### src/rtl/axis_skid_reg_if.sv
// AXI4-Stream channel bundle (data, valid, ready) shared by producer and consumer.
interface axis_if #(
  parameter int TDATA_WIDTH = 8
);
  logic [TDATA_WIDTH-1:0] tdata;
  logic                   tvalid;
  logic                   tready;

  modport master (output tdata, output tvalid, input tready);
  modport slave  (input tdata, input tvalid, output tready);
endinterface

### src/rtl/axis_skid_reg.sv
// Two-entry AXI4-Stream skid buffer: fully registered pipeline stage with a
// synchronous flush, sustaining one beat per cycle.
module axis_skid_reg (
  input  logic   clk,
  input  logic   rst_n,
  axis_if.slave  axis_sif,
  axis_if.master axis_mif,
  input  logic   invalidate
);
  localparam int W = $bits(axis_sif.tdata);

  logic         r_main_vld_p1;
  logic         r_skid_vld_p1;
  logic [W-1:0] r_main_data_p1;
  logic [W-1:0] r_skid_data_p1;

  logic w_in_hs;
  logic w_out_hs;
  logic w_main_vld_nxt;
  logic w_skid_vld_nxt;
  logic w_main_from_in;
  logic w_main_from_skid;
  logic w_skid_from_in;

  // ready depends only on the skid flag, so no input reaches an output combinationally
  assign w_in_hs  = axis_sif.tvalid && !r_skid_vld_p1;
  assign w_out_hs = r_main_vld_p1 && axis_mif.tready;

  // ---- stage p1: occupancy flags ----
  always_ff @(posedge clk or negedge rst_n) begin
    if (!rst_n) begin
      r_main_vld_p1 <= 1'b0;
      r_skid_vld_p1 <= 1'b0;
    end else begin
      r_main_vld_p1 <= w_main_vld_nxt;
      r_skid_vld_p1 <= w_skid_vld_nxt;
    end
  end

  always_comb begin
    w_main_vld_nxt   = r_main_vld_p1;
    w_skid_vld_nxt   = r_skid_vld_p1;
    w_main_from_in   = 1'b0;
    w_main_from_skid = 1'b0;
    w_skid_from_in   = 1'b0;
    if (invalidate) begin
      w_main_vld_nxt = 1'b0;
      w_skid_vld_nxt = 1'b0;
    end else if (r_skid_vld_p1) begin
      if (w_out_hs) begin
        w_main_from_skid = 1'b1;
        w_skid_vld_nxt   = 1'b0;
      end
    end else if (!r_main_vld_p1) begin
      if (w_in_hs) begin
        w_main_from_in = 1'b1;
        w_main_vld_nxt = 1'b1;
      end
    end else begin
      if (w_in_hs && w_out_hs) begin
        w_main_from_in = 1'b1;
      end else if (w_in_hs) begin
        w_skid_from_in = 1'b1;
        w_skid_vld_nxt = 1'b1;
      end else if (w_out_hs) begin
        w_main_vld_nxt = 1'b0;
      end
    end
  end

  // ---- stage p1: data registers (no reset, qualified by the flags) ----
  always_ff @(posedge clk) begin
    if (w_main_from_in) begin
      r_main_data_p1 <= axis_sif.tdata;
    end else if (w_main_from_skid) begin
      r_main_data_p1 <= r_skid_data_p1;
    end
    if (w_skid_from_in) begin
      r_skid_data_p1 <= axis_sif.tdata;
    end
  end

  always_comb begin
    axis_mif.tvalid = r_main_vld_p1;
    axis_mif.tdata  = r_main_data_p1;
    axis_sif.tready = !r_skid_vld_p1;
  end
endmodule

### src/flat_wrapper.sv
// flat-port wrapper written by rule: the top's interface ports become plain ports
module axis_skid_reg_flat 
  (clk, rst_n, invalidate, axis_sif_tdata, axis_sif_tvalid, axis_sif_tready, axis_mif_tdata, axis_mif_tvalid, axis_mif_tready);
  axis_if #(.TDATA_WIDTH(8)) axis_sif_i ();
  axis_if #(.TDATA_WIDTH(8)) axis_mif_i ();
  input  logic clk;
  input  logic rst_n;
  input  logic invalidate;
  input wire logic [$bits(axis_sif_i.tdata)-1:0] axis_sif_tdata;
  input wire logic [$bits(axis_sif_i.tvalid)-1:0] axis_sif_tvalid;
  output wire logic [$bits(axis_sif_i.tready)-1:0] axis_sif_tready;
  output wire logic [$bits(axis_mif_i.tdata)-1:0] axis_mif_tdata;
  output wire logic [$bits(axis_mif_i.tvalid)-1:0] axis_mif_tvalid;
  input wire logic [$bits(axis_mif_i.tready)-1:0] axis_mif_tready;
  assign axis_sif_i.tdata = axis_sif_tdata;
  assign axis_sif_i.tvalid = axis_sif_tvalid;
  assign axis_sif_tready = axis_sif_i.tready;
  assign axis_mif_tdata = axis_mif_i.tdata;
  assign axis_mif_tvalid = axis_mif_i.tvalid;
  assign axis_mif_i.tready = axis_mif_tready;
  axis_skid_reg u_core (.clk(clk), .rst_n(rst_n), .axis_sif(axis_sif_i), .axis_mif(axis_mif_i), .invalidate(invalidate));
endmodule
### config.mk
export PLATFORM = asap7
export DESIGN_NAME = axis_skid_reg_flat
export DESIGN_NICKNAME = d
export VERILOG_FILES = /design/src/rtl/axis_skid_reg_if.sv /design/src/rtl/axis_skid_reg.sv /design/src/flat_wrapper.sv
export SDC_FILE = /design/constraint.sdc
export NUM_CORES = 1
export LEC_CHECK = 0
export ABC_AREA = 1
export BUFFER_PORTS_ARGS = -buffer_cell BUFx4_ASAP7_75t_R
export CAP_MARGIN = 15
export CORE_MARGIN = 1
export CORE_UTILIZATION = 49
export CORNER = TC
export DETAILED_ROUTE_END_ITERATION = 16
export HOLD_SLACK_MARGIN = 8.0
export PLACE_DENSITY = 0.76
export SYNTH_ARGS = -nofsm -noshare
export SYNTH_HDL_FRONTEND = slang
export SYNTH_SLANG_ARGS = --single-unit
### constraint.sdc
# times in ps, capacitances in fF
create_clock -name clk -period 210 [get_ports clk]
set_input_delay 21 -clock clk [delete_from_list [all_inputs] [get_ports clk]]
set_output_delay 21 -clock clk [all_outputs]
set_load 1 [all_outputs]
### asap7_excerpts/config.mk
# From asap7/config.mk (excerpt)
# A value set with ?= is a default, which the design's own settings replace.
export DONT_USE_CELLS          = *x1p*_ASAP7* *xp*_ASAP7*
export DONT_USE_CELLS          += SDF* ICG*
export IO_PLACER_H             ?= M4
export IO_PLACER_V             ?= M5
export MIN_ROUTING_LAYER       ?= M2
export MIN_CLK_ROUTING_LAYER   ?= M4
export MAX_ROUTING_LAYER       ?= M7
### asap7_excerpts/tech.lef
# From asap7/lef/asap7_tech_1x_201209.lef (excerpt)
LAYER M2
  TYPE ROUTING ;
  DIRECTION HORIZONTAL ;
  WIDTH 0.018 ;
  PITCH 0.045 0.036 ;
END M2
LAYER M3
  TYPE ROUTING ;
  DIRECTION VERTICAL ;
  PITCH 0.036 ;
  WIDTH 0.018 ;
END M3
LAYER M4
  TYPE ROUTING ;
  DIRECTION HORIZONTAL ;
  PITCH 0.048 ;
  WIDTH 0.024 ;
END M4
LAYER M5
  TYPE ROUTING ;
  DIRECTION VERTICAL ;
  PITCH 0.048 ;
  WIDTH 0.024 ;
END M5
LAYER M6
  TYPE ROUTING ;
  DIRECTION HORIZONTAL ;
  PITCH 0.064 ;
  WIDTH 0.032 ;
END M6
LAYER M7
  TYPE ROUTING ;
  DIRECTION VERTICAL ;
  PITCH 0.064 ;
  WIDTH 0.032 ;
  TYPE ROUTING ;
  DIRECTION VERTICAL ;
END M7
# From asap7/lef/asap7sc7p5t_28_R_1x_220121a.lef (excerpt)
SITE asap7sc7p5t
  CLASS CORE ;
  SIZE 0.054 BY 0.270 ;
END asap7sc7p5t
### asap7_excerpts/setRC.tcl
# From asap7/setRC.tcl (excerpt)
# Resistance in kohm and capacitance in fF, per um of wire. Final timing uses extracted values instead.
set_layer_rc -layer M2 -resistance 4.62311E-02 -capacitance 1.84542E-01
set_layer_rc -layer M3 -resistance 3.63251E-02 -capacitance 1.53955E-01
set_layer_rc -layer M4 -resistance 2.03083E-02 -capacitance 1.89434E-01
set_layer_rc -layer M5 -resistance 1.93005E-02 -capacitance 1.71593E-01
set_layer_rc -layer M6 -resistance 1.18619E-02 -capacitance 1.76146E-01
set_layer_rc -layer M7 -resistance 1.25311E-02 -capacitance 1.47030E-01
set_wire_rc -signal -resistance 3.23151E-02 -capacitance 1.73323E-01
set_wire_rc -clock -resistance 5.13971E-02 -capacitance 1.44549E-01
### asap7_excerpts/cells.lib
/* An excerpt, not the whole library; the values are those that the flow read. It holds, for a
   selection of cell families, the type with the most total area after synthesis of the first run.
   Some cells of the worst setup path after layout of the first run are included. Delay tables are
   given for some arcs of that path. The other tables are samples, cut to their first index points.
   Units and nominal conditions, the same in each file, are given once. Everything else is left out.
   */
/* asap7/lib/NLDM/asap7sc7p5t_INVBUF_RVT_TT_nldm_220122.lib.gz */
library (asap7sc7p5t_INVBUF_RVT_TT_nldm_211120) {
  delay_model : table_lookup;
  capacitive_load_unit (1,ff);
  leakage_power_unit : "1pW";
  time_unit : "1ps";
  voltage_unit : "1V";
  input_threshold_pct_fall : 50;
  input_threshold_pct_rise : 50;
  nom_temperature : 25;
  nom_voltage : 0.7;
  output_threshold_pct_fall : 50;
  output_threshold_pct_rise : 50;
  slew_lower_threshold_pct_fall : 10;
  slew_lower_threshold_pct_rise : 10;
  slew_upper_threshold_pct_fall : 90;
  slew_upper_threshold_pct_rise : 90;
  operating_conditions (PVT_0P7V_25C) {
    process : 1;
    temperature : 25;
    voltage : 0.7;
  }
  lu_table_template (delay_template_7x7_x1) {
    variable_1 : input_net_transition;
    variable_2 : total_output_net_capacitance;
  }
  cell (BUFx4_ASAP7_75t_R) {
    area : 0.10206;
    pin (Y) {
      direction : output;
      function : "A";
      max_capacitance : 184.32;
      timing () {
        related_pin : "A";
        timing_sense : positive_unate;
        timing_type : combinational;
        cell_rise (delay_template_7x7_x1) {
          index_1 ("5, 10, 20, 40, 80, 160, 320");
          index_2 ("2.88, 5.76, 11.52, 23.04, 46.08, 92.16, 184.32");
          values ( \
            "23.7587, 27.5835, 34.109, 46.0553, 69.2477, 115.287, 207.132", \
            "25.4088, 29.4016, 35.8348, 47.7925, 71.0026, 117.017, 208.998", \
            "28.9771, 32.7854, 39.2986, 51.2578, 74.4463, 120.468, 212.361", \
            "35.6106, 39.4194, 45.9622, 57.8366, 80.9503, 126.823, 218.753", \
            "45.6689, 49.6695, 56.3117, 68.2579, 91.2404, 137.248, 229.125", \
            "59.2667, 63.6185, 70.3686, 82.6114, 105.562, 151.419, 242.973", \
            "76.7032, 81.6944, 89.2514, 101.57, 124.54, 170.265, 262.29" \
          );
        }
      }
    }
    pin (A) {
      direction : input;
      capacitance : 0.538751;
    }
  }
  cell (INVx1_ASAP7_75t_R) {
    area : 0.04374;
    leakage_power () {
      value : 51.1588;
    }
    pin (Y) {
      direction : output;
      function : "!A";
      max_capacitance : 46.08;
    }
    pin (A) {
      direction : input;
      capacitance : 0.619928;
    }
  }
  cell (INVx4_ASAP7_75t_R) {
    area : 0.08748;
    pin (Y) {
      direction : output;
      function : "!A";
      max_capacitance : 184.32;
      timing () {
        related_pin : "A";
        timing_sense : negative_unate;
        timing_type : combinational;
        cell_rise (delay_template_7x7_x1) {
          index_1 ("5, 10, 20, 40, 80, 160, 320");
          index_2 ("2.88, 5.76, 11.52, 23.04, 46.08, 92.16, 184.32");
          values ( \
            "6.55403, 9.49216, 15.3197, 26.7619, 49.6712, 95.5237, 187.193", \
            "8.37148, 11.3026, 17.0486, 28.6026, 51.5135, 97.305, 188.964", \
            "11.1416, 14.9496, 20.9625, 32.5006, 55.386, 101.008, 192.745", \
            "14.9641, 20.2065, 28.0286, 40.0879, 62.8896, 108.81, 200.505", \
            "20.1329, 27.3178, 38.2356, 54.0581, 77.8081, 123.72, 214.89", \
            "27.1464, 37.1948, 52.3909, 74.2495, 105.985, 154.366, 245.071", \
            "36.9191, 50.6586, 71.3231, 102.13, 146.419, 210.227, 306.471" \
          );
        }
      }
    }
    pin (A) {
      direction : input;
      capacitance : 2.33645;
    }
  }
}
/* asap7/lib/NLDM/asap7sc7p5t_SEQ_RVT_TT_nldm_220123.lib */
library (asap7sc7p5t_SEQ_RVT_TT_nldm_220123) {
  power_lut_template (passive_power_template_7x1) {
    variable_1 : input_transition_time;
  }
  cell (DFFHQNx1_ASAP7_75t_R) {
    area : 0.2916;
    leakage_power () {
      value : 229.737;
    }
    pin (QN) {
      direction : output;
      function : "IQN";
      max_capacitance : 46.08;
    }
    pin (CLK) {
      direction : input;
      capacitance : 0.474736;
      internal_power () {
        when : "(!D * !QN)";
        fall_power (passive_power_template_7x1) {
          index_1 ("5, 10");
          values ( \
            "0.573837, 0.570405" \
          );
        }
      }
    }
    pin (D) {
      direction : input;
      capacitance : 0.558822;
    }
    ff (IQN,IQNN) {
      clocked_on : "CLK";
      next_state : "!D";
    }
  }
}
/* asap7/lib/NLDM/asap7sc7p5t_SIMPLE_RVT_TT_nldm_211120.lib.gz */
library (asap7sc7p5t_SIMPLE_RVT_TT_nldm_211120) {
  cell (NAND2x1_ASAP7_75t_R) {
    area : 0.08748;
    leakage_power () {
      value : 91.2355;
    }
    pin (Y) {
      direction : output;
      function : "(!A) + (!B)";
      max_capacitance : 46.08;
    }
    pin (A) {
      direction : input;
      capacitance : 0.990183;
    }
    pin (B) {
      direction : input;
      capacitance : 0.990331;
    }
  }
  cell (NOR2x1_ASAP7_75t_R) {
    area : 0.08748;
    leakage_power () {
      value : 82.0628;
    }
    pin (Y) {
      direction : output;
      function : "(!A * !B)";
      max_capacitance : 46.08;
    }
    pin (A) {
      direction : input;
      capacitance : 1.00136;
    }
    pin (B) {
      direction : input;
      capacitance : 1.01718;
    }
  }
}
# Use of the excerpt's cells after synthesis of the first run

Cells by type:

| library cell     | number | area of all instances (um2) |
|---|---|---|
| DFFHQNx1         | 16     | 4.666 |
| NAND2x1          | 17     | 1.487 |
| NOR2x1           | 17     | 1.487 |
| INVx1            | 19     | 0.831 |
| INVx4            | 1      | 0.087 |
| other types (14) | 47     | 6.561 |
| all cells        | 117    | 15.119 |

# Slew, load and delay along the final worst setup path of the first run

Loads are pin plus wire capacitance. Wire resistance can move a delay away from a plain table lookup.

Path kind: register to output
Launch clock arrival: 45.2 ps

Arcs:

| library cell | pins      | edge in and out | wire delay to the input (ps) | input slew (ps) | load capacitance (fF) | arc delay (ps) | arrival at the output (ps) |
|---|---|---|---|---|---|---|---|
| DFFASRHQNx1  | CLK -> QN | rise -> fall    | 0.0                          | 32.0            | 4.55                  | 83.3           | 128.5 |
| INVx4        | A -> Y    | fall -> rise    | 0.3                          | 51.4            | 1.74                  | 14.1           | 142.9 |
| BUFx3        | A -> Y    | rise -> rise    | 0.1                          | 15.6            | 1.31                  | 18.7           | 161.7 |
| BUFx4        | A -> Y    | rise -> rise    | 0.1                          | 8.4             | 1.22                  | 22.6           | 184.4 |

Arrival: 184.5 ps
Data required time: 189.0 ps
Path slack: 4.5 ps

==> results of run 1 <==
[routing by layer]
metal  global-route usage  wire [um]  vias up
M6                      0          0        0
M7                      0          0        -
M3                 0.1178        124       32
M5                0.01909          7        0
M1                      -          -      449
M2                 0.1289        106      526
M4                0.01941         14       10
[registers in the layout, summed over array words and instances (netlist names)]
register and flops:
u_core.axis_mif.tvalid 1, u_core.r_skid_data_p1 8, u_core.r_skid_vld_p1 1, u_core.axis_mif.tdata 8
[path summary, 6_finish.rpt]
check,startpoint,endpoint,slack (ps)
worst max-delay path,u_core.axis_mif.tvalid$_DFFE_PN0P_,axis_mif_tvalid,4
worst max register to register,u_core.axis_mif.tvalid$_DFFE_PN0P_,u_core.axis_mif.tdata[3]$_DFFE_PP_,5
min in group clk,invalidate,u_core.r_skid_vld_p1$_DFF_PN0_,13
worst min register to register,u_core.r_skid_data_p1[7]$_DFFE_PP_,u_core.r_skid_data_p1[7]$_DFFE_PP_,66
worst min-delay path,rst_n,u_core.r_skid_vld_p1$_DFF_PN0_,12
max in group asynchronous,rst_n,u_core.axis_mif.tvalid$_DFFE_PN0P_,181
[critical path, cell delays in order, from the launching register on]
cell	delay, ps
DFFASRHQNx1	83
INVx4	14
BUFx3	19
BUFx4	23
[report_power, final]
group          switching [mW]  internal, mW
Clock                  0.0329        0.0235
Sequential             0.0135         0.137
Combinational          0.0479        0.0528
[cell type report]
| cell class | instances | share of cell area |
|---|---|---|
| multi-input combinational | 77 | 0.4251 |
| sequential | 18 | 0.2640 |
| timing repair buffer | 39 | 0.1881 |
| tap | 40 | 0.05678 |
| inverter | 20 | 0.04542 |
| clock buffer | 4 | 0.01632 |
| tie | 2 | 0.004258 |
[what timing repair did]
item,CTS,global route
hold endpoints to repair,2,0
hold buffers,3,0
resized for setup,2,1
setup endpoints to repair,8,18
gates cloned,1,0
pin swaps,2,3
setup buffers,0,5
[cell usage in the layout, fill, tap and decap left out]
master	n
BUFx4	22
INVx1	18
NOR2x1	16
NAND2x1	16
DFFHQNx1	16
BUFx3	11
NAND3x1	9
AO21x1	9
NOR3x1	8
OR3x1	8
BUFx2	6
NAND2x2	4
NOR2x2	3
BUFx6f	3
DFFASRHQNx1	2
TIEHIx1	2
INVx4	1
AND2x4	1
OAI22x1	1
INVx2	1
NAND3x2	1
OAI21x1	1
BUFx4f	1
[cells in the mapped netlist (all sizes together)]
master	number
DFFHQN	16
INV	20
TIEHI	1
OAI21	1
NAND2	20
BUF	2
DFFASRHQN	2
AND2	1
AO21	9
NOR2	19
NAND3	9
NOR3	8
OAI22	1
OR3	8
[kinds of logic after synthesis]
| group | Yosys count | share of synthesized area |
|---|---|---|
| buffers and inverters | 22 | 0.08293 |
| and+or+nand+nor | 65 | 0.4860 |
| DFF | 18 | 0.3587 |
| other | 1 | 0.002893 |
| AOI/OAI and AO/OA | 11 | 0.06943 |
==> qor.yml, run 1 <==
sta:
  setup_viol: 0
  slew_headroom: 0.7904
  finClkSkew_ps: 3.863
  maxSlewViolCount: 0
  min_period_ps: 205.5
  holdWs_ps: 11.53
  fin_setup_tns_ps: 0
  final.period_utilization: 0.9786
  rsz0062_at_grt: "true"
  worst_pin_slew_ps: 67.08
  max_freq_mhz: 4866
  fin_ws_ps: 4.489
  hold_viol_final: 0
cells_and_area:
  syn2layout_area_growth_pct: 35.88
  nets: 174
  regArea_um2: 5.424
  stdcell_count: 200
  drive_gt1_frac: 0.3375
  multiInputGateArea_um2: 8.733
  fin_util: 0.6907
  design_area_um2: 20.54
  fillCellCount: 155
  num_antenna_cells: 0
yosys:
  syn_area_per_cell_um2: 0.1292
  ys_ff_latch: 18
  yosysSeqAreaShare: 0.3587
  yosys_warnings: 1
  synthCells: 117
  synth_top_cell_area_share: 0.3086
  synth_area_um2: 15.12
  yosys.cell_types.count: 19
  synth.area.top_cells: "DFFHQNx1, NAND2x1, NOR2x1, NAND3x1, NOR3x1"
  yosys.area.top_type: "DFFHQNx1"
placement:
  routabilityCongestion: 0.5092
  place_area_um2: 19.20
  dp.cells: 187
  place_ws_ps: -4.137
  port_buffers: 22
  hpwl_um: 189.1
clock_tree:
  htreeDepth: 1
  cts_tree: "done"
  clock_latency_ps: 46
  clock-sinks: 18
  cts_made_buffers: 3
  cts_root_buffer: "BUFx2"
  clk_path_buf_depth: 2
  cts.clk_slew.worst_paths_ps: 33
global_routing:
  grt_first_pass_wirelength_um: 445
  grt_pass1_vias: 1068
  track_usage: 0.05857
  overflow: 0
  grt_start_max_net_pins: 11
job:
  max_cap_viol_count: 0
floorplanning:
  start_util: 0.5083
  row_count: 20
  dieArea_um2: 57.06
  io_pins: 23
  core_um2: 29.74
  die_width_um: 7.554
  chipHeight_um: 7.554
critical_path:
  crit_arrival_ps: 185
  cp_max_fo: 2
  worst-setup-path-type: "flop to primary output"
  worstSetupStartpointType: "flop"
  cp-end-kind: "primary output"
  r2r_cells: 7
  critPathRequiredTime_ps: 189
power_and_ir_drop:
  p_per_area_nw_per_um2: 14960
  vdd.ir_drop.worst_mv: 9.373
  p_leak_nw: 17.08
  power_mw: 0.3074
detailed_routing:
  ant_nets: 0
  vias_per_cell: 5.085
  wl_per_cell_um: 1.260
  drt-pass1-iter-count: 2
  vias: 1017
  wirelength_um: 252
  drt_iter0_markers: 2
  drc: 0
outcome:
  status: "completed"
hold_path:
  min-delay-path-class: "input port to asynchronous set/reset pin"
(Power assumes the default switching activity.)
==> run 2: changes to the inputs <==
- CORE_ASPECT_RATIO: unset -> 0.75
==> qor.yml, run 2 (synthesized netlist as in run 1, its figures left out) <==
floorplanning:
  die_width_um: 8.414  # was 7.554 um
  core_um2: 29.25  # was 29.74 um^2
  io_pins: 23  # unchanged
  chipHeight_um: 6.811  # was 7.554 um
  dieArea_um2: 57.31  # was 57.06 um^2
  row_count: 17  # was 20
  start_util: 0.5169  # was 0.5083
job:
  max_cap_viol_count: 0  # unchanged
placement:
  place_ws_ps: -5.845  # was -4.137 ps
  hpwl_um: 192.1  # was 189.1 um
  place_area_um2: 19.11  # was 19.20 um^2
  routabilityCongestion: 0.4606  # was 0.5092
  port_buffers: 22  # unchanged
sta:
  fin_ws_ps: 2.225  # was 4.489 ps
  holdWs_ps: 12.34  # was 11.53 ps
  finClkSkew_ps: 3.357  # was 3.863 ps
  maxSlewViolCount: 0  # unchanged
  slew_headroom: 0.7783  # was 0.7904
  hold_viol_final: 0  # unchanged
  setup_viol: 0  # unchanged
  worst_pin_slew_ps: 70.93  # was 67.08 ps
  max_freq_mhz: 4813  # was 4866 MHz
  final.period_utilization: 0.9894  # was 0.9786
  min_period_ps: 207.8  # was 205.5 ps
global_routing:
  grt_start_max_net_pins: 16  # was 11
  grt_pass1_vias: 1005  # was 1068
  overflow: 0  # unchanged
  grt_first_pass_wirelength_um: 434  # was 445 um
  track_usage: 0.06164  # was 0.05857
detailed_routing:
  vias: 1068  # was 1017
  wl_per_cell_um: 1.368  # was 1.260 um
  vias_per_cell: 5.534  # was 5.085
  drt_iter0_markers: 12  # was 2
  drt-pass1-iter-count: 4  # was 2
  drc: 0  # unchanged
  ant_nets: 0  # unchanged
  wirelength_um: 264  # was 252 um
critical_path:
  path_delay_family: "flip-flops"  # unchanged
  r2r_end: "u_core.r_skid_data_p1[6]$_DFFE_PP_"  # was u_core.axis_mif.tdata[3]$_DFFE_PP_
  worst-path-stages: 6  # was 3
  rr_startpoint: "u_core.r_skid_vld_p1$_DFF_PN0_"  # was u_core.axis_mif.tvalid$_DFFE_PN0P_
  critPathBufInv: 2  # was 3
  critPathRequiredTime_ps: 243  # was 189 ps
  crit_path_frequent_cell: "BUFx3"
  slowest_stage: "DFFASRHQNx1"  # unchanged
  cp_cell_sequence: "BUFx3 > NAND2x2 > NOR2x2 > BUFx3 > AO21x1 > NAND2x1"  # was INVx4 > BUFx3 > BUFx4
  slowest_delay_ps: 67  # was 83 ps
  crit_arrival_ps: 241  # was 185 ps
  worstSetupStartpointType: "flop"  # unchanged
  r2r_cells: 6  # was 7
  startpoint: "u_core.r_skid_vld_p1$_DFF_PN0_"  # was u_core.axis_mif.tvalid$_DFFE_PN0P_
  crit_end: "u_core.r_skid_data_p1[6]$_DFFE_PP_"  # was axis_mif_tvalid
  worst-setup-path-type: "flop to flop"  # was flop to primary output
  cp-end-kind: "flop"  # was primary output
  r2r_slack_ps: 2  # was 5 ps
  cp_max_fo: 8  # was 2
cells_and_area:
  drive_gt1_frac: 0.3333  # was 0.3375
  fin_util: 0.6974  # was 0.6907
  fillCellCount: 157  # was 155
  syn2layout_area_growth_pct: 34.91  # was 35.88%
  num_antenna_cells: 0  # unchanged
  final_common_cell: "BUFx4"  # unchanged
  nets: 173  # was 174
  final_cell_mix: "BUFx4, INVx1, NOR2x1, NAND2x1, DFFHQNx1"  # unchanged
  design_area_um2: 20.40  # was 20.54 um^2
power_and_ir_drop:
  power_mw: 0.3088  # was 0.3074 mW
  p_per_area_nw_per_um2: 15140  # was 14960 nW/um^2
  vdd.ir_drop.worst_mv: 3.966  # was 9.373 mV
  p_leak_nw: 16.83  # was 17.08 nW
clock_tree:
  cts_made_buffers: 3  # unchanged
  cts_tree: "done"  # unchanged
  clock-sinks: 18  # unchanged
  cts.clk_slew.worst_paths_ps: 31  # was 33 ps
  clock_latency_ps: 45  # was 46 ps
  htreeDepth: 1  # unchanged
  clk_path_buf_depth: 2  # unchanged
  cts_root_buffer: "BUFx2"  # unchanged
hold_path:
  min-delay-path-class: "input port to asynchronous set/reset pin"  # unchanged
outcome:
  status: "completed"  # unchanged
## run 2: cell count changes in the layout (fill, tap and decap cells not counted)
cell and delta:
BUFx3 -3, BUFx6f +1, NAND2x2 +1
## run 2: cell type report
type,count,area (um^2),share of cell area
tie cells,2,0.08748,0.004289
repair buffers,37,3.747,0.1837
well taps,34,0.9914,0.04861
inverters,20,0.9331,0.04575
clock buffers,4,0.3353,0.01644
multi-input cells,78,8.879,0.4353
flip-flops and latches,18,5.424,0.2659
## run 2: layer usage
layer / up-vias / global-route usage / wire length [um]
M1: 448 / - / -
M2: 535 / 0.1327 / 104
M3: 69 / 0.1160 / 118
M4: 16 / 0.03259 / 28
M5: 0 / 0.02124 / 13
M6: 0 / 0 / 0
M7: - / 0 / 0
## run 2: how the worst min path moves through the flow
stage / startpoint / endpoint / slack (ps) / cells past startpoint
4_1_cts: rst_n / u_core.axis_mif.tvalid$_DFFE_PN0P_ / 10 / 4
5_1_grt: rst_n / u_core.r_skid_vld_p1$_DFF_PN0_ / 11 / 4
2_1_floorplan: rst_n / u_core.axis_mif.tvalid$_DFFE_PN0P_ / -0.2 / 0
3_5_place_dp: rst_n / u_core.r_skid_vld_p1$_DFF_PN0_ / 19 / 1
6_report: rst_n / u_core.r_skid_vld_p1$_DFF_PN0_ / 12 / 4
3_3_place_gp: rst_n / u_core.r_skid_vld_p1$_DFF_PN0_ / 19 / 1
## run 2: timing repair
action                     in CTS  in global routing
gates resized for setup         1                  5
hold buffers                    3                  0
hold endpoints to repair        2                  0
pin swaps                       2                  3
cloned                          2                  0
setup buffers                   1                  2
setup endpoints to repair       9                 14
## run 2: per-stage QoR
| stage | TNS (ps) | cells |
|---|---|---|
| final | 0 | 193 |
| after detailed placement | -35.32 | 182 |
| after global routing | -7.978 | 193 |
| after CTS | -0.1772 | 191 |
| after floorplan | -250.9 | 118 |
| after global placement | -18.81 | 182 |
## run 2: power breakdown
| group | switching [mW] | internal [mW] |
|---|---|---|
| sequential | 0.0139 | 0.137 |
| clock | 0.0317 | 0.0234 |
| combinational | 0.0489 | 0.0539 |
## run 2: tightest hold or removal path, cell delays in order
cell and delay, ps:
BUFx2 14, BUFx2 16, BUFx4 21, BUFx2 19
